$ cat src/rtl/spi_slave_module_pkg.sv
// Shared constants and state encoding for the SPI mode-0 responder.
package spi_slave_module_pkg;
  localparam int         SPI_DATA_W        = 8;
  localparam logic [7:0] SPI_UNDERRUN_BYTE = 8'h00;
  localparam int         SPI_MIN_SYNC      = 2;

  typedef enum logic {
    ST_IDLE   = 1'b0,
    ST_ACTIVE = 1'b1
  } spi_state_t;
endpackage

$ cat src/rtl/spi_slave_module_if.sv
// Pin-side and host-side signals of the SPI responder, grouped for port passing.
interface spi_slave_module_if
  import spi_slave_module_pkg::*;
#(
  parameter int DATA_W = SPI_DATA_W
);
  logic              I_spi_sck;
  logic              I_spi_cs;
  logic              I_spi_mosi;
  logic              O_spi_miso;
  logic              O_spi_miso_oe;
  logic [DATA_W-1:0] I_tx_data;
  logic              I_tx_valid;
  logic              O_tx_ready;
  logic [DATA_W-1:0] O_rx_data;
  logic              O_rx_valid;
  logic              O_tx_underrun;
  logic              O_frame_err;
  logic              O_busy;

  modport slave (
    input  I_spi_sck, I_spi_cs, I_spi_mosi, I_tx_data, I_tx_valid,
    output O_spi_miso, O_spi_miso_oe, O_tx_ready, O_rx_data, O_rx_valid,
           O_tx_underrun, O_frame_err, O_busy
  );

  modport master (
    output I_spi_sck, I_spi_cs, I_spi_mosi, I_tx_data, I_tx_valid,
    input  O_spi_miso, O_spi_miso_oe, O_tx_ready, O_rx_data, O_rx_valid,
           O_tx_underrun, O_frame_err, O_busy
  );
endinterface

$ cat src/rtl/spi_slave_module_sync_edge.sv
// Multi-stage synchroniser for one SPI pin with rise/fall strobes.
module spi_slave_module_sync_edge
  import spi_slave_module_pkg::*;
#(
  parameter int   STAGES  = SPI_MIN_SYNC,
  parameter logic RST_VAL = 1'b0
) (
  input  logic clk,
  input  logic rst_n,
  input  logic i_pin,
  output logic o_level,
  output logic o_rise,
  output logic o_fall
);
  logic [STAGES-1:0] r_sync;
  logic              r_dly;

  always_ff @(posedge clk or negedge rst_n) begin
    if (!rst_n) begin
      r_sync <= {STAGES{RST_VAL}};
      r_dly  <= RST_VAL;
    end else begin
      r_sync <= {r_sync[STAGES-2:0], i_pin};
      r_dly  <= r_sync[STAGES-1];
    end
  end

  assign o_level = r_sync[STAGES-1];
  assign o_rise  = r_sync[STAGES-1] & ~r_dly;
  assign o_fall  = ~r_sync[STAGES-1] & r_dly;
endmodule

$ cat src/rtl/spi_slave_module.sv
// SPI mode-0 responder: oversampled pins, MSB-first RX deserialiser and
// single-entry buffered TX serialiser sharing one bit counter.
module spi_slave_module
  import spi_slave_module_pkg::*;
#(
  parameter int              DATA_W        = SPI_DATA_W,
  parameter int              SYNC_STAGES   = 2,
  parameter logic [DATA_W-1:0] UNDERRUN_BYTE = DATA_W'(SPI_UNDERRUN_BYTE)
) (
  input  logic                clk,
  input  logic                rst_n,
  spi_slave_module_if.slave   sif
);
  localparam int SYNC_N = (SYNC_STAGES < SPI_MIN_SYNC) ? SPI_MIN_SYNC : SYNC_STAGES;
  localparam int CNT_W  = $clog2(DATA_W);

  logic w_sck_lvl_unused, w_sck_rise, w_sck_fall;
  logic w_cs, w_cs_rise, w_cs_fall;
  logic w_mosi, w_mosi_rise_unused, w_mosi_fall_unused;

  spi_slave_module_sync_edge #(.STAGES(SYNC_N), .RST_VAL(1'b0)) u_sck (
    .clk(clk), .rst_n(rst_n), .i_pin(sif.I_spi_sck),
    .o_level(w_sck_lvl_unused), .o_rise(w_sck_rise), .o_fall(w_sck_fall)
  );
  spi_slave_module_sync_edge #(.STAGES(SYNC_N), .RST_VAL(1'b1)) u_cs (
    .clk(clk), .rst_n(rst_n), .i_pin(sif.I_spi_cs),
    .o_level(w_cs), .o_rise(w_cs_rise), .o_fall(w_cs_fall)
  );
  spi_slave_module_sync_edge #(.STAGES(SYNC_N), .RST_VAL(1'b0)) u_mosi (
    .clk(clk), .rst_n(rst_n), .i_pin(sif.I_spi_mosi),
    .o_level(w_mosi), .o_rise(w_mosi_rise_unused), .o_fall(w_mosi_fall_unused)
  );

  spi_state_t        r_state;
  logic [CNT_W-1:0]  r_bit_cnt;
  logic [DATA_W-2:0] r_rx_shift;
  logic [DATA_W-1:0] r_tx_shift;
  logic [DATA_W-1:0] r_tx_buf;
  logic              r_tx_full;
  logic [DATA_W-1:0] r_rx_data;
  logic              r_rx_valid;
  logic              r_underrun;
  logic              r_frame_err;

  logic w_accept, w_reload, w_cnt_last, w_cnt_zero;

  assign w_cnt_last = (r_bit_cnt == CNT_W'(DATA_W-1));
  assign w_cnt_zero = (r_bit_cnt == '0);
  assign w_accept   = sif.I_tx_valid & ~r_tx_full;
  // Reload at frame start, and at each byte boundary fall unless CS is leaving.
  assign w_reload   = ((r_state == ST_IDLE) & w_cs_fall) |
                      ((r_state == ST_ACTIVE) & ~w_cs_rise & w_sck_fall & w_cnt_zero);

  always_ff @(posedge clk or negedge rst_n) begin
    if (!rst_n) begin
      r_state     <= ST_IDLE;
      r_bit_cnt   <= '0;
      r_rx_shift  <= '0;
      r_tx_shift  <= UNDERRUN_BYTE;
      r_tx_buf    <= '0;
      r_tx_full   <= 1'b0;
      r_rx_data   <= '0;
      r_rx_valid  <= 1'b0;
      r_underrun  <= 1'b0;
      r_frame_err <= 1'b0;
    end else begin
      r_rx_valid  <= 1'b0;
      r_underrun  <= 1'b0;
      r_frame_err <= 1'b0;

      if (w_reload) begin
        if (r_tx_full) begin
          r_tx_shift <= r_tx_buf;
          r_tx_full  <= 1'b0;
        end else begin
          r_tx_shift <= UNDERRUN_BYTE;
          r_underrun <= 1'b1;
        end
      end

      // A reload from a full buffer never coincides with an accept (ready is low).
      if (w_accept) begin
        r_tx_buf  <= sif.I_tx_data;
        r_tx_full <= 1'b1;
      end

      case (r_state)
        ST_IDLE: begin
          if (w_cs_fall) begin
            r_state   <= ST_ACTIVE;
            r_bit_cnt <= '0;
          end
        end
        ST_ACTIVE: begin
          if (w_cs_rise) begin
            r_state   <= ST_IDLE;
            r_bit_cnt <= '0;
            if (!w_cnt_zero) r_frame_err <= 1'b1;
          end else begin
            if (w_sck_rise) begin
              r_rx_shift <= {r_rx_shift[DATA_W-3:0], w_mosi};
              if (w_cnt_last) begin
                r_rx_data  <= {r_rx_shift, w_mosi};
                r_rx_valid <= 1'b1;
                r_bit_cnt  <= '0;
              end else begin
                r_bit_cnt  <= r_bit_cnt + 1'b1;
              end
            end
            if (w_sck_fall && !w_cnt_zero) r_tx_shift <= {r_tx_shift[DATA_W-2:0], 1'b0};
          end
        end
        default: r_state <= ST_IDLE;
      endcase
    end
  end

  assign sif.O_spi_miso    = (r_state == ST_ACTIVE) & r_tx_shift[DATA_W-1];
  assign sif.O_spi_miso_oe = (r_state == ST_ACTIVE);
  assign sif.O_tx_ready    = ~r_tx_full;
  assign sif.O_rx_data     = r_rx_data;
  assign sif.O_rx_valid    = r_rx_valid;
  assign sif.O_tx_underrun = r_underrun;
  assign sif.O_frame_err   = r_frame_err;
  assign sif.O_busy        = ~w_cs;
endmodule

$ cat src/flat_wrapper.sv
// flat-port wrapper written by rule: the top's interface ports become plain ports
module spi_slave_module_flat import spi_slave_module_pkg::*;
#(
  parameter int              DATA_W        = SPI_DATA_W,
  parameter int              SYNC_STAGES   = 2,
  parameter logic [DATA_W-1:0] UNDERRUN_BYTE = DATA_W'(SPI_UNDERRUN_BYTE)
)
  (clk, rst_n, sif_I_spi_sck, sif_I_spi_cs, sif_I_spi_mosi, sif_I_tx_data, sif_I_tx_valid, sif_O_spi_miso, sif_O_spi_miso_oe, sif_O_tx_ready, sif_O_rx_data, sif_O_rx_valid, sif_O_tx_underrun, sif_O_frame_err, sif_O_busy);
  spi_slave_module_if #(.DATA_W(DATA_W)) sif_i ();
  input  logic clk;
  input  logic rst_n;
  input wire logic [$bits(sif_i.I_spi_sck)-1:0] sif_I_spi_sck;
  input wire logic [$bits(sif_i.I_spi_cs)-1:0] sif_I_spi_cs;
  input wire logic [$bits(sif_i.I_spi_mosi)-1:0] sif_I_spi_mosi;
  input wire logic [$bits(sif_i.I_tx_data)-1:0] sif_I_tx_data;
  input wire logic [$bits(sif_i.I_tx_valid)-1:0] sif_I_tx_valid;
  output wire logic [$bits(sif_i.O_spi_miso)-1:0] sif_O_spi_miso;
  output wire logic [$bits(sif_i.O_spi_miso_oe)-1:0] sif_O_spi_miso_oe;
  output wire logic [$bits(sif_i.O_tx_ready)-1:0] sif_O_tx_ready;
  output wire logic [$bits(sif_i.O_rx_data)-1:0] sif_O_rx_data;
  output wire logic [$bits(sif_i.O_rx_valid)-1:0] sif_O_rx_valid;
  output wire logic [$bits(sif_i.O_tx_underrun)-1:0] sif_O_tx_underrun;
  output wire logic [$bits(sif_i.O_frame_err)-1:0] sif_O_frame_err;
  output wire logic [$bits(sif_i.O_busy)-1:0] sif_O_busy;
  assign sif_i.I_spi_sck = sif_I_spi_sck;
  assign sif_i.I_spi_cs = sif_I_spi_cs;
  assign sif_i.I_spi_mosi = sif_I_spi_mosi;
  assign sif_i.I_tx_data = sif_I_tx_data;
  assign sif_i.I_tx_valid = sif_I_tx_valid;
  assign sif_O_spi_miso = sif_i.O_spi_miso;
  assign sif_O_spi_miso_oe = sif_i.O_spi_miso_oe;
  assign sif_O_tx_ready = sif_i.O_tx_ready;
  assign sif_O_rx_data = sif_i.O_rx_data;
  assign sif_O_rx_valid = sif_i.O_rx_valid;
  assign sif_O_tx_underrun = sif_i.O_tx_underrun;
  assign sif_O_frame_err = sif_i.O_frame_err;
  assign sif_O_busy = sif_i.O_busy;
  spi_slave_module #(.DATA_W(DATA_W), .SYNC_STAGES(SYNC_STAGES), .UNDERRUN_BYTE(UNDERRUN_BYTE)) u_core (.clk(clk), .rst_n(rst_n), .sif(sif_i));
endmodule
$ cat config.mk
export PLATFORM = asap7
export DESIGN_NAME = spi_slave_module_flat
export DESIGN_NICKNAME = d
export VERILOG_FILES = /design/src/rtl/spi_slave_module_pkg.sv /design/src/rtl/spi_slave_module_if.sv /design/src/rtl/spi_slave_module_sync_edge.sv /design/src/rtl/spi_slave_module.sv /design/src/flat_wrapper.sv
export SDC_FILE = /design/constraint.sdc
export NUM_CORES = 1
export LEC_CHECK = 0
export BUFFER_PORTS_ARGS = -buffer_cell BUFx2_ASAP7_75t_R
export CORE_MARGIN = 1
export CORE_UTILIZATION = 52
export CORNER = BC
export DETAILED_ROUTE_END_ITERATION = 8
export PLACE_DENSITY = 0.77
export SKIP_LAST_GASP = 1
export SYNTH_ARGS = -nofsm -noshare
export SYNTH_HDL_FRONTEND = slang
export SYNTH_SLANG_ARGS = --single-unit
$ cat constraint.sdc
# times in ps, capacitances in fF
create_clock -name clk -period 160 [get_ports clk]
set_input_delay 32 -clock clk [delete_from_list [all_inputs] [get_ports clk]]
set_output_delay 32 -clock clk [all_outputs]
set_load 0.5 [all_outputs]
==> results of run 1 <==
-- worst register-to-register path, delay by kind of cell, from the launching register on --
family / cells / stage delay (ps)
buf+inv: 3 / 51
compound gates: 3 / 60
flops: 1 / 44
-- report_power, final --
group          internal (µW)  switching [µW]
Clock                   97.5             144
Combinational            267             250
Sequential               539            86.4
Total                    903             480
-- registers in the layout, indices dropped and copies added (netlist names) --
name / flops
u_core.u_cs.r_dly: 1
u_core.sif.O_spi_miso_oe: 1
u_core.u_sck.r_dly: 1
u_core.sif.O_frame_err: 1
u_core.r_tx_buf: 8
u_core.r_bit_cnt: 3
u_core.r_tx_full: 1
u_core.u_sck.r_sync: 2
u_core.u_cs.r_sync: 2
u_core.sif.O_rx_valid: 1
u_core.r_tx_shift: 8
u_core.u_mosi.r_sync: 2
u_core.r_rx_shift: 7
u_core.sif.O_rx_data: 8
u_core.sif.O_tx_underrun: 1
-- timing repair --
action / CTS / global route
setup buffers: 5 / 1
pin swaps: 6 / 12
cloned: 3 / 1
hold buffers: 7 / 4
resized for setup: 9 / 6
hold endpoints to repair: 19 / 4
setup endpoints to repair: 30 / 29
-- Yosys cell counts, drive strengths merged --
master | instances | share of area (%)
AND2 | 4 | 1.3
AND3 | 10 | 2.7
AND4 | 15 | 5.0
AO21 | 3 | 0.82
AO221 | 8 | 3.7
AO32 | 3 | 1.1
AOI21 | 17 | 6.2
AOI22 | 1 | 0.45
BUF | 11 | 3.7
DFFASRHQN | 47 | 55
INV | 32 | 4.7
NAND2 | 11 | 3.2
NAND3 | 2 | 1.4
NOR2 | 8 | 2.2
NOR3 | 1 | 0.50
OA21 | 8 | 2.5
OA31 | 4 | 2.7
OAI21 | 1 | 0.36
OAI22 | 1 | 0.45
OR2 | 1 | 0.27
OR3 | 2 | 0.54
OR4 | 2 | 0.64
TIEHI | 1 | 0.14
-- layer usage --
metal  track usage [%]  vias up  part of all wire (%)
M6                   0        0                     0
M1                   -      831                     -
M4                2.29       20                   9.4
M5                2.47        0                   3.0
M2                15.6     1251                    34
M7                   0        -                     0
M3                15.1      133                    54
-- cells by family after synthesis --
| logic type | Yosys count | share of synthesized area [%] |
|---|---|---|
| compound gates | 46 | 18.3 |
| buf+inv | 43 | 8.35 |
| flops | 47 | 55.5 |
| other cells | 1 | 0.136 |
| simple gates | 56 | 17.7 |
-- area by class of cell --
| cell class | count | share of cell area [%] |
|---|---|---|
| multi-input combinational | 104 | 29.3 |
| clock inverter | 1 | 0.210 |
| tap | 56 | 3.92 |
| sequential | 47 | 42.8 |
| inverter | 32 | 3.64 |
| tie | 47 | 4.93 |
| timing repair buffer | 66 | 13.6 |
| clock buffer | 7 | 1.61 |
-- through the flow --
step / std cells / util [%]
floorplan: 239 / -
global placement: 331 / 65.1
detailed placement: 331 / 65.1
CTS: 354 / 69.1
global route: 360 / 70.4
finish: 360 / 70.4
-- worst paths after layout --
kind                                                       end  slack (ps)  cells after the start
setup / recovery                                sif_O_spi_miso         -11                      4
hold / removal                  u_core.r_tx_buf[5]$_DFFE_PN0P_           2                      2
setup reg to reg                u_core.r_tx_shift[2]$_DFF_PN0_          -5                      6
hold reg to reg               u_core.u_sck.r_sync[1]$_DFF_PN0_          31                      1
max in group asynchronous  u_core.sif.O_rx_data[0]$_DFFE_PN0P_          97                      3
min in group asynchronous     u_core.u_sck.r_sync[0]$_DFF_PN0_           6                      2
==> run metrics, run 1 <==
outcome finished with violations; failing checks negative setup slack; number of library cell types mapped by synthesis 32; Buffers on Ports 28; ratio of final minimum period to clock period 107%; routed wire length 575 µm; DRT antenna net count 0; Min Clock Period, post-route 171 ps; amount of wire on M3 after detailed routing 309 µm; DRC violations left 0; global routing usage summed across all routing layers 7.28%; maximum number of pins on one net before global-route repair 22; Ys Warns 1; number of slew-limit violations in the final report 0; post-route cell area about 42 µm²; average footprint of a synthesized cell around 0.17 µm²; wire length of the first global-routing pass 926 µm; tightest slew margin relative to the limit 76.0%; area of the placeable core between 50 and 60 µm²; Total Power 1380 µW; die extent in x slightly below 10 µm; leakage component of the power 0.0186 µW; reg-to-reg critical path startpoint u_core.sif.O_spi_miso_oe$_DFF_PN0_; first-pass detailed-route iteration total 3; transition time at the pin with the least slew margin 76.8 ps; number of inserted filler cells in the final layout 296; Routed wire per std cell 1.60 µm; via count 2235; worst slack on hold paths roughly 1.9 ps; H-tree levels 2; wire length on M2 193 µm; final total negative setup slack -30.4 ps; floorplan die height 9.86 µm; maximum fanout encountered on the critical timing path 4; Critical Path Source u_core.sif.O_spi_miso_oe$_DFF_PN0_; initial standard-cell utilization of the core 54.3%; buffers and inverters on the worst path 3; TritonCTS Sinks 47; clock root cell BUFx2_ASAP7_75t_R; sequential-to-total area share from yosys stat 55.5%; 1st-iter DRT viols 38; #FFs+latches synth 47; final net count 317; DP Wirelength 391 µm; highest-count cells in the layout ignoring fill and taps DFFASRHQNx1_ASAP7_75t_R (47), TIEHIx1_ASAP7_75t_R (47), BUFx2_ASAP7_75t_R (44), INVx1_ASAP7_75t_R (30), BUFx3_ASAP7_75t_R (20); number of instances in the synthesized netlist just under 200; multi-input logic area 12.2 µm²; number of antenna repair diodes 0; final count of hold timing violations 0; later-pin clock latency in the skew report 41 ps; nature of the critical path startpoint flop; Setup violations, final 8; Num CTS Buffers 5; number of rows created at floorplan 28; delay of the slowest cell on the worst path 44 ps; Max Fclk 5830 MHz; number of max-cap violations 0; cell area after placement roughly 39 µm²; proportion of layout cells with a drive suffix above 1 35.9%; VDD IR-drop max a little under 0.009 V; post-detailed-route via-to-cell ratio 6.21; cell with the most instances on the worst path BUFx3_ASAP7_75t_R; slack of the critical path -11.5 ps; Clock transition at path regs 31 ps; Crit. End Element output pin; Pwr per Cell Area roughly 33000 nW/µm²; GPL Wtd Cong 0.546; via count of the first global-routing pass 2034; Top Family by Delay on Critical Path buffers and inverters; clock tree buffer depth 2; category of the critical setup timing path flop to output pin; worst slack at placement -7.35 ps; area delta synth->final 29.7%; IO Count 29; M4 wire length 54 µm; standard cell with the maximum stage delay on the critical path DFFASRHQNx1_ASAP7_75t_R; CP Data Required Time approximately 130 ps; hold path start sif_I_tx_data[5]; Fin Clk Skew 4.43 ps; register area approximately 18 µm²; arrival time of data at the critical path endpoint 139 ps; cells traversed along the worst timing path BUFx3 > BUFx6f > NOR2x2 > BUFx3; worst min path class input pin to flop; total congestion overflow after global routing 0; CTS tree built; cell area after technology mapping 32.1 µm²; setup repair after global routing missed its margin yes; DIE AREA 97.2 µm²
Power figures use the tool's default switching activity.
==> inputs of run 2 (changes only) <==
--- a/config.mk
+++ b/config.mk
@@ -7,10 +7,10 @@
 export LEC_CHECK = 0
 export BUFFER_PORTS_ARGS = -buffer_cell BUFx2_ASAP7_75t_R
 export CORE_MARGIN = 1
-export CORE_UTILIZATION = 52
+export CORE_UTILIZATION = 58
 export CORNER = BC
 export DETAILED_ROUTE_END_ITERATION = 8
-export PLACE_DENSITY = 0.77
+export PLACE_DENSITY_LB_ADDON = 0.3
 export SKIP_LAST_GASP = 1
 export SYNTH_ARGS = -nofsm -noshare
 export SYNTH_HDL_FRONTEND = slang
==> constraint.sdc (replaced) <==
# times in ps, capacitances in fF
create_clock -name clk -period 186 [get_ports clk]
set_input_delay 37.2 -clock clk [delete_from_list [all_inputs] [get_ports clk]]
set_output_delay 37.2 -clock clk [all_outputs]
set_load 0.5 [all_outputs]
==> run 2 against run 1 <==
Effect of this change:
- via count down 11%
- the flow now finishes without violations
- sequential power down 13%
- die area down 8.3%
==> run metrics, run 2 (synthesis results as in run 1) <==
outcome completed; final total negative setup slack 0 ps (+30.4 ps); Buffers on Ports 28 (unchanged); clock tree buffer depth 2 (unchanged); cell area after placement 37.1 µm² (-3.6%); tightest slew margin relative to the limit 67.5% (-8.5 points); IO Count 29 (unchanged); worst min path class input pin to async pin; ratio of final minimum period to clock period 94.4%; transition time at the pin with the least slew margin 104 ps (+27.0 ps); Clock transition at path regs 30 ps (about the same); nature of the critical path startpoint flop; buffers and inverters on the worst path 2 (-1); proportion of layout cells with a drive suffix above 1 26.6% (-9.2 points); via count of the first global-routing pass 1852 (-8.9%); leakage component of the power 0.0155 µW (-17%); VDD IR-drop max 0.00679 V (-22%); Num CTS Buffers 5 (unchanged); delay of the slowest cell on the worst path 52 ps (+8 ps); standard cell with the maximum stage delay on the critical path DFFASRHQNx1_ASAP7_75t_R; maximum fanout encountered on the critical timing path 17 (+13); number of slew-limit violations in the final report 0 (unchanged); Top Family by Delay on Critical Path flip-flops; number of max-cap violations 0 (unchanged); final net count 287 (-9.5%); global routing usage summed across all routing layers 7.21% (-0.070 points); CTS tree built; H-tree levels 2 (unchanged); DRT antenna net count 0 (unchanged); number of antenna repair diodes 0 (unchanged); setup repair after global routing missed its margin no; GPL Wtd Cong 0.529 (-3.1%); area of the placeable core 53.9 µm² (-8.9%); later-pin clock latency in the skew report 41 ps (about the same); number of rows created at floorplan 27 (-3.6%); DP Wirelength 339 µm (-13%); die extent in x 9.44 µm (-4.2%); CP Data Required Time 213 ps (+85 ps); Setup violations, final 0 (-8); wire length of the first global-routing pass 825 µm (-11%); arrival time of data at the critical path endpoint 203 ps (+63 ps); count of placed standard cells in the final layout, fillers left out 328 (-8.9%); Max Fclk 5700 MHz; routed wire length 462 µm (-20%); post-CTS resize count 0 (-9); Pwr per Cell Area 28000 nW/µm² (-16%); maximum number of pins on one net before global-route repair 24 (+9.1%); 1st-iter DRT viols 51 (+34%); floorplan die height 9.44 µm (-4.2%); TritonCTS Sinks 47 (unchanged); DIE AREA 89.1 µm² (-8.3%); Min Clock Period, post-route 176 ps; category of the critical setup timing path flop to flop; post-detailed-route via-to-cell ratio 6.07 (-2.2%); Fin Clk Skew 3.84 ps (-0.593 ps); Routed wire per std cell 1.41 µm (-12%); total congestion overflow after global routing 0 (unchanged); via count 1991 (-11%); clock root cell BUFx2_ASAP7_75t_R; highest-count cells in the layout ignoring fill and taps DFFASRHQNx1_ASAP7_75t_R (47), TIEHIx1_ASAP7_75t_R (47), BUFx2_ASAP7_75t_R (37), INVx1_ASAP7_75t_R (31), AOI21x1_ASAP7_75t_R (17); cells traversed along the worst timing path INVx1 > OA21x2 > BUFx6f > NAND3x2 > AOI21x1; area delta synth->final 18.4%; Crit. End Element flop; first-pass detailed-route iteration total 3 (unchanged); number of instances in the placed design 316 (-4.5%); post-route cell area 38.0 µm² (-8.7%); final count of hold timing violations 0 (unchanged); DRC violations left 0 (unchanged); initial standard-cell utilization of the core 59.6% (+5.3 points)
==> run 2: changes by cell type in the layout (fill, tap and decap cells not counted), moves of 2 or more <==
cell | previous run | this run
AO21x1_ASAP7_75t_R | 1 | 3
INVx3_ASAP7_75t_R | 0 | 2
AO21x2_ASAP7_75t_R | 2 | 0
BUFx2_ASAP7_75t_R | 44 | 37
BUFx3_ASAP7_75t_R | 20 | 6
BUFx6f_ASAP7_75t_R | 8 | 1
==> run 2: timing repair <==
action,CTS,global route
endpoints found under the setup margin,1,0
endpoints found under the hold margin,3,0
setup buffers,1,0
hold buffers,3,0
==> run 2: layer usage <==
metal | vias up | routed length [µm] | share of wire [%] | track usage (%)
M3 | 126 | 209 | 45 | 12.8
M1 | 769 | - | - | -
M6 | 0 | 0 | 0 | 0
M4 | 17 | 56 | 12 | 2.82
M7 | - | 0 | 0 | 0
M2 | 1079 | 182 | 39 | 17.8
M5 | 0 | 14 | 3.0 | 2.46
==> run 2: final timing paths <==
path	start	end	slack, ps	cells past startpoint
setup / recovery	u_core.u_cs.r_dly$_DFF_PN1_	u_core.sif.O_rx_data[7]$_DFFE_PN0P_	10	5
max in group asynchronous	rst_n	u_core.r_tx_buf[2]$_DFFE_PN0P_	129	2
min in group clk	sif_I_spi_sck	u_core.u_sck.r_sync[0]$_DFF_PN0_	4	2
setup reg to reg	u_core.u_cs.r_dly$_DFF_PN1_	u_core.sif.O_rx_data[7]$_DFFE_PN0P_	10	5
hold reg to reg	u_core.u_cs.r_sync[0]$_DFF_PN1_	u_core.u_cs.r_sync[1]$_DFF_PN1_	29	1
hold / removal	rst_n	u_core.r_bit_cnt[0]$_DFFE_PN0P_	1	1
==> run 2: where the power goes <==
| group | leakage (µW) | internal [µW] | switching, µW | total [µW] |
|---|---|---|---|---|
| logic | 0.00982 | 173 | 183 | 356 |
| clock network | 0.000359 | 49.7 | 119 | 169 |
| registers | 0.00536 | 463 | 77.7 | 541 |
==> run 2: through the flow <==
step / util (%) / setup WS, ps / power (µW) / hold slack (ps)
final: 70.5 / 10.5 / 1070 / 1.46
after global routing: 70.5 / 5.07 / 1110 / 0.842
after CTS: 70.5 / 12.0 / 1070 / 2.62
after detailed placement: 68.9 / 16.1 / 904 / 31.1
after global placement: 68.9 / 17.2 / 902 / 30.9
after floorplan: - / 16.8 / 861 / 11.4
==> run 2: final cells by class <==
type,count,area (µm²)
Timing Repair Buffer,38,2.93
Inverter,32,1.50
Tap cell,54,1.57
Tie cell,47,2.06
Sequential cell,47,17.8
Fill cell,298,15.9
Clock inverter,2,0.146
Clock buffer,6,0.437
Multi-Input combinational cell,102,11.6
==> inputs of run 3 (changes only) <==
--- a/config.mk
+++ b/config.mk
@@ -7,7 +7,7 @@
 export LEC_CHECK = 0
 export BUFFER_PORTS_ARGS = -buffer_cell BUFx2_ASAP7_75t_R
 export CORE_MARGIN = 1
-export CORE_UTILIZATION = 58
+export CORE_UTILIZATION = 52
 export CORNER = BC
 export DETAILED_ROUTE_END_ITERATION = 8
 export PLACE_DENSITY_LB_ADDON = 0.3
==> constraint.sdc (replaced) <==
# times in ps, capacitances in fF
create_clock -name clk -period 150 [get_ports clk]
set_input_delay 30 -clock clk [delete_from_list [all_inputs] [get_ports clk]]
set_output_delay 30 -clock clk [all_outputs]
set_load 0.5 [all_outputs]
==> run 3 against run 2 <==
Effect of this change:
- the run now ends with negative setup slack unresolved
- worst hold slack gained 5.3 ps
- cell count grew 15%
- register-to-register slack lost 26 ps
- sequential power grew 24%
- critical path depth shrank 1
- routed wire length grew 26%
- clock power grew 13%
- combinational power grew 65%
- die area grew 9.1%
- first-iteration DRC count grew 20%
- clock-buffer cell count is the same
- critical path type is now flop to output pin
- largest cell class unchanged
- highest routed layer unchanged
==> run metrics, run 3 (synthesis results as in run 1) <==
outcome finished with violations; failing checks negative setup slack; cells traversed along the worst timing path BUFx3 > BUFx6f > NOR2x2 > BUFx3; ratio of final minimum period to clock period 112%; P_int 944 µW (+38%); worst reg2reg endpoint u_core.r_tx_shift[6]$_DFF_PN0_; arrival time of data at the critical path endpoint 139 ps (-64 ps); via count 2309 (+16%); routed wire length 584 µm (+26%); most congested layer reported by global routing M2; final count of hold timing violations 0 (unchanged); reg2reg setup slack -16 ps (-26 ps); total congestion overflow after global routing 0 (unchanged); wire length on M2 218 µm (+20%); Min Clock Period, post-route 169 ps; Routed wire per std cell 1.55 µm (+10%); later-pin clock latency in the skew report 40 ps (about the same); register area 17.8 µm² (unchanged); Clock transition at path regs 27 ps (-3 ps); cell with the most instances on the worst path BUFx3_ASAP7_75t_R; proportion of layout cells with a drive suffix above 1 39.9% (+13 points); Max Fclk 5930 MHz; transition time at the pin with the least slew margin 50.8 ps (-53.1 ps); number of antenna repair diodes 0 (unchanged); multi-input logic area 12.2 µm² (+5.7%); delay of the slowest cell on the worst path 42 ps (-9 ps); maximum fanout encountered on the critical timing path 6 (-11); Buffers on Ports 28 (unchanged); Register-to-Register Path Depth 6 (+1); floorplan die height 9.86 µm (+4.4%); cell area after placement 39.1 µm² (+5.3%); global routing usage summed across all routing layers 7.48% (+0.28 points); setup repair after global routing missed its margin yes; Setup violations, final 30 (+30); first-pass detailed-route iteration total 4 (+1); die extent in x 9.86 µm (+4.4%); number of rows created at floorplan 28 (+3.7%); final net count 336 (+17%); nature of the critical path startpoint flop; M4 wire length 65 µm (+16%); via count of the first global-routing pass 2033 (+9.8%); DRT antenna net count 0 (unchanged); Gate power share 40.6% (+7.2 points); post-detailed-route via-to-cell ratio 6.12 (+0.90%); M3 global-route usage 14.4% (+1.6 points); CTS tree built; initial standard-cell utilization of the core 54.3% (-5.3 points); M2 usage 17.2% (-0.59 points); DP Wirelength 399 µm (+18%); M4 global-route usage 2.95% (+0.13 points); number of inserted filler cells in the final layout 288 (-3.4%); number of max-cap violations 0 (unchanged); clock root cell BUFx2_ASAP7_75t_R; IO Count 29 (unchanged); standard cell with the maximum stage delay on the critical path DFFASRHQNx1_ASAP7_75t_R; number of slew-limit violations in the final report 0 (unchanged); portion of total power attributed to the clock network 13.1% (-2.8 points); net switching share of the total power 34.9% (-0.77 points); maximum number of pins on one net before global-route repair 23 (-4.2%); fraction of power consumed by sequential logic 46.3% (-4.4 points); worst slack at placement -12.1 ps (-28.2 ps); category of the critical setup timing path flop to output pin; 1st-iter DRT viols 61 (+20%); highest-count cells in the layout ignoring fill and taps BUFx2_ASAP7_75t_R (47), DFFASRHQNx1_ASAP7_75t_R (47), TIEHIx1_ASAP7_75t_R (47), BUFx3_ASAP7_75t_R (31), INVx1_ASAP7_75t_R (29); leakage component of the power 0.0204 µW (+32%); Total Power 1450 µW (+36%); wire length of the first global-routing pass 942 µm (+14%); Num CTS Buffers 5 (unchanged); amount of wire on M3 after detailed routing 282 µm (+35%); GPL Wtd Cong 0.538 (+1.6%); CP endpoint sif_O_spi_miso; net load switching power 506 µW (+33%); Pwr per Cell Area 33400 nW/µm² (+19%); Crit. End Element output pin; area delta synth->final 35.3%; area of the placeable core 59.2 µm² (+9.8%); worst slack on hold paths 6.78 ps (+5.32 ps); H-tree levels 2 (unchanged); DRC violations left 0 (unchanged); worst min path class input pin to async pin; TritonCTS Sinks 47 (unchanged); Fin Clk Skew 3.45 ps (-0.387 ps); tightest slew margin relative to the limit 84.1% (+17 points); reg-to-reg critical path startpoint u_core.sif.O_spi_miso_oe$_DFF_PN0_; DIE AREA 97.2 µm² (+9.1%); clock tree buffer depth 2 (unchanged); post-route cell area 43.4 µm² (+14%); slack of the critical path -18.7 ps (-29.2 ps); VDD IR-drop max 0.00755 V (+11%); CP Data Required Time 120 ps (-93 ps); Critical Path Source u_core.sif.O_spi_miso_oe$_DFF_PN0_
-- run 3: cell types whose count changed in the layout (fill, tap and decap cells not counted), sizes merged --
| cell | before | now |
|---|---|---|
| INV | 34 | 32 |
| NAND3 | 2 | 3 |
| BUF | 44 | 92 |
-- run 3: worst max-delay path: cells and delay by family, from the launching register on --
family / cells / cell delay (ps)
DFF: 1 / 42
buffers and inverters: 3 / 49
and+or+nand+nor: 1 / 7
-- run 3: what timing repair did --
item                                    4_1_cts  5_1_grt
hold endpoints to repair                     13        7
setup buffers                                 7        6
pin swaps                                    11        4
gates cloned                                  4        0
hold buffers                                  9        7
resized for setup                            25        1
endpoints found under the setup margin       33       33
-- run 3: metrics by stage --
stage	TNS (ps)	instances	util, %
2_1_floorplan	-116	239	-
3_3_place_gp	-233	338	66.1
3_5_place_dp	-263	338	66.1
4_1_cts	-229	364	71.1
5_1_grt	-353	377	73.4
6_report	-266	377	73.4
-- run 3: layer usage --
metal	share of wire, %	up-vias
M4	11	24
M7	0	-
M2	37	1274
M3	48	147
M5	2.7	0
M6	0	0
M1	-	864
-- run 3: power by group through the flow --
stage / clock network, µW / registers (µW) / logic [µW]
CTS: 191 / 670 / 565
floorplan: 0 / 667 / 403
global placement: 0 / 677 / 489
detailed placement: 0 / 679 / 494
finish: 191 / 671 / 588
global route: 204 / 676 / 614
-- run 3: worst min path at each step --
stage / slack (ps) / end / startpoint
global route: 6 / u_core.u_cs.r_sync[1]$_DFF_PN1_ / rst_n
global placement: 31 / u_core.u_mosi.r_sync[0]$_DFF_PN0_ / sif_I_spi_mosi
finish: 7 / u_core.u_cs.r_sync[0]$_DFF_PN1_ / rst_n
detailed placement: 31 / u_core.u_mosi.r_sync[0]$_DFF_PN0_ / sif_I_spi_mosi
floorplan: 4 / u_core.u_cs.r_dly$_DFF_PN1_ / rst_n
CTS: 0.9 / u_core.r_tx_buf[6]$_DFFE_PN0P_ / sif_I_tx_data[6]
-- run 3: layout make-up --
| class | instances | share of cell area (%) |
|---|---|---|
| Sequential cell | 47 | 41.0 |
| Multi-Input combinational cell | 103 | 28.2 |
| Timing Repair Buffer | 86 | 17.8 |
| Tie cell | 47 | 4.73 |
| Tap cell | 56 | 3.76 |
| Inverter | 32 | 3.52 |
| Clock buffer | 6 | 1.01 |
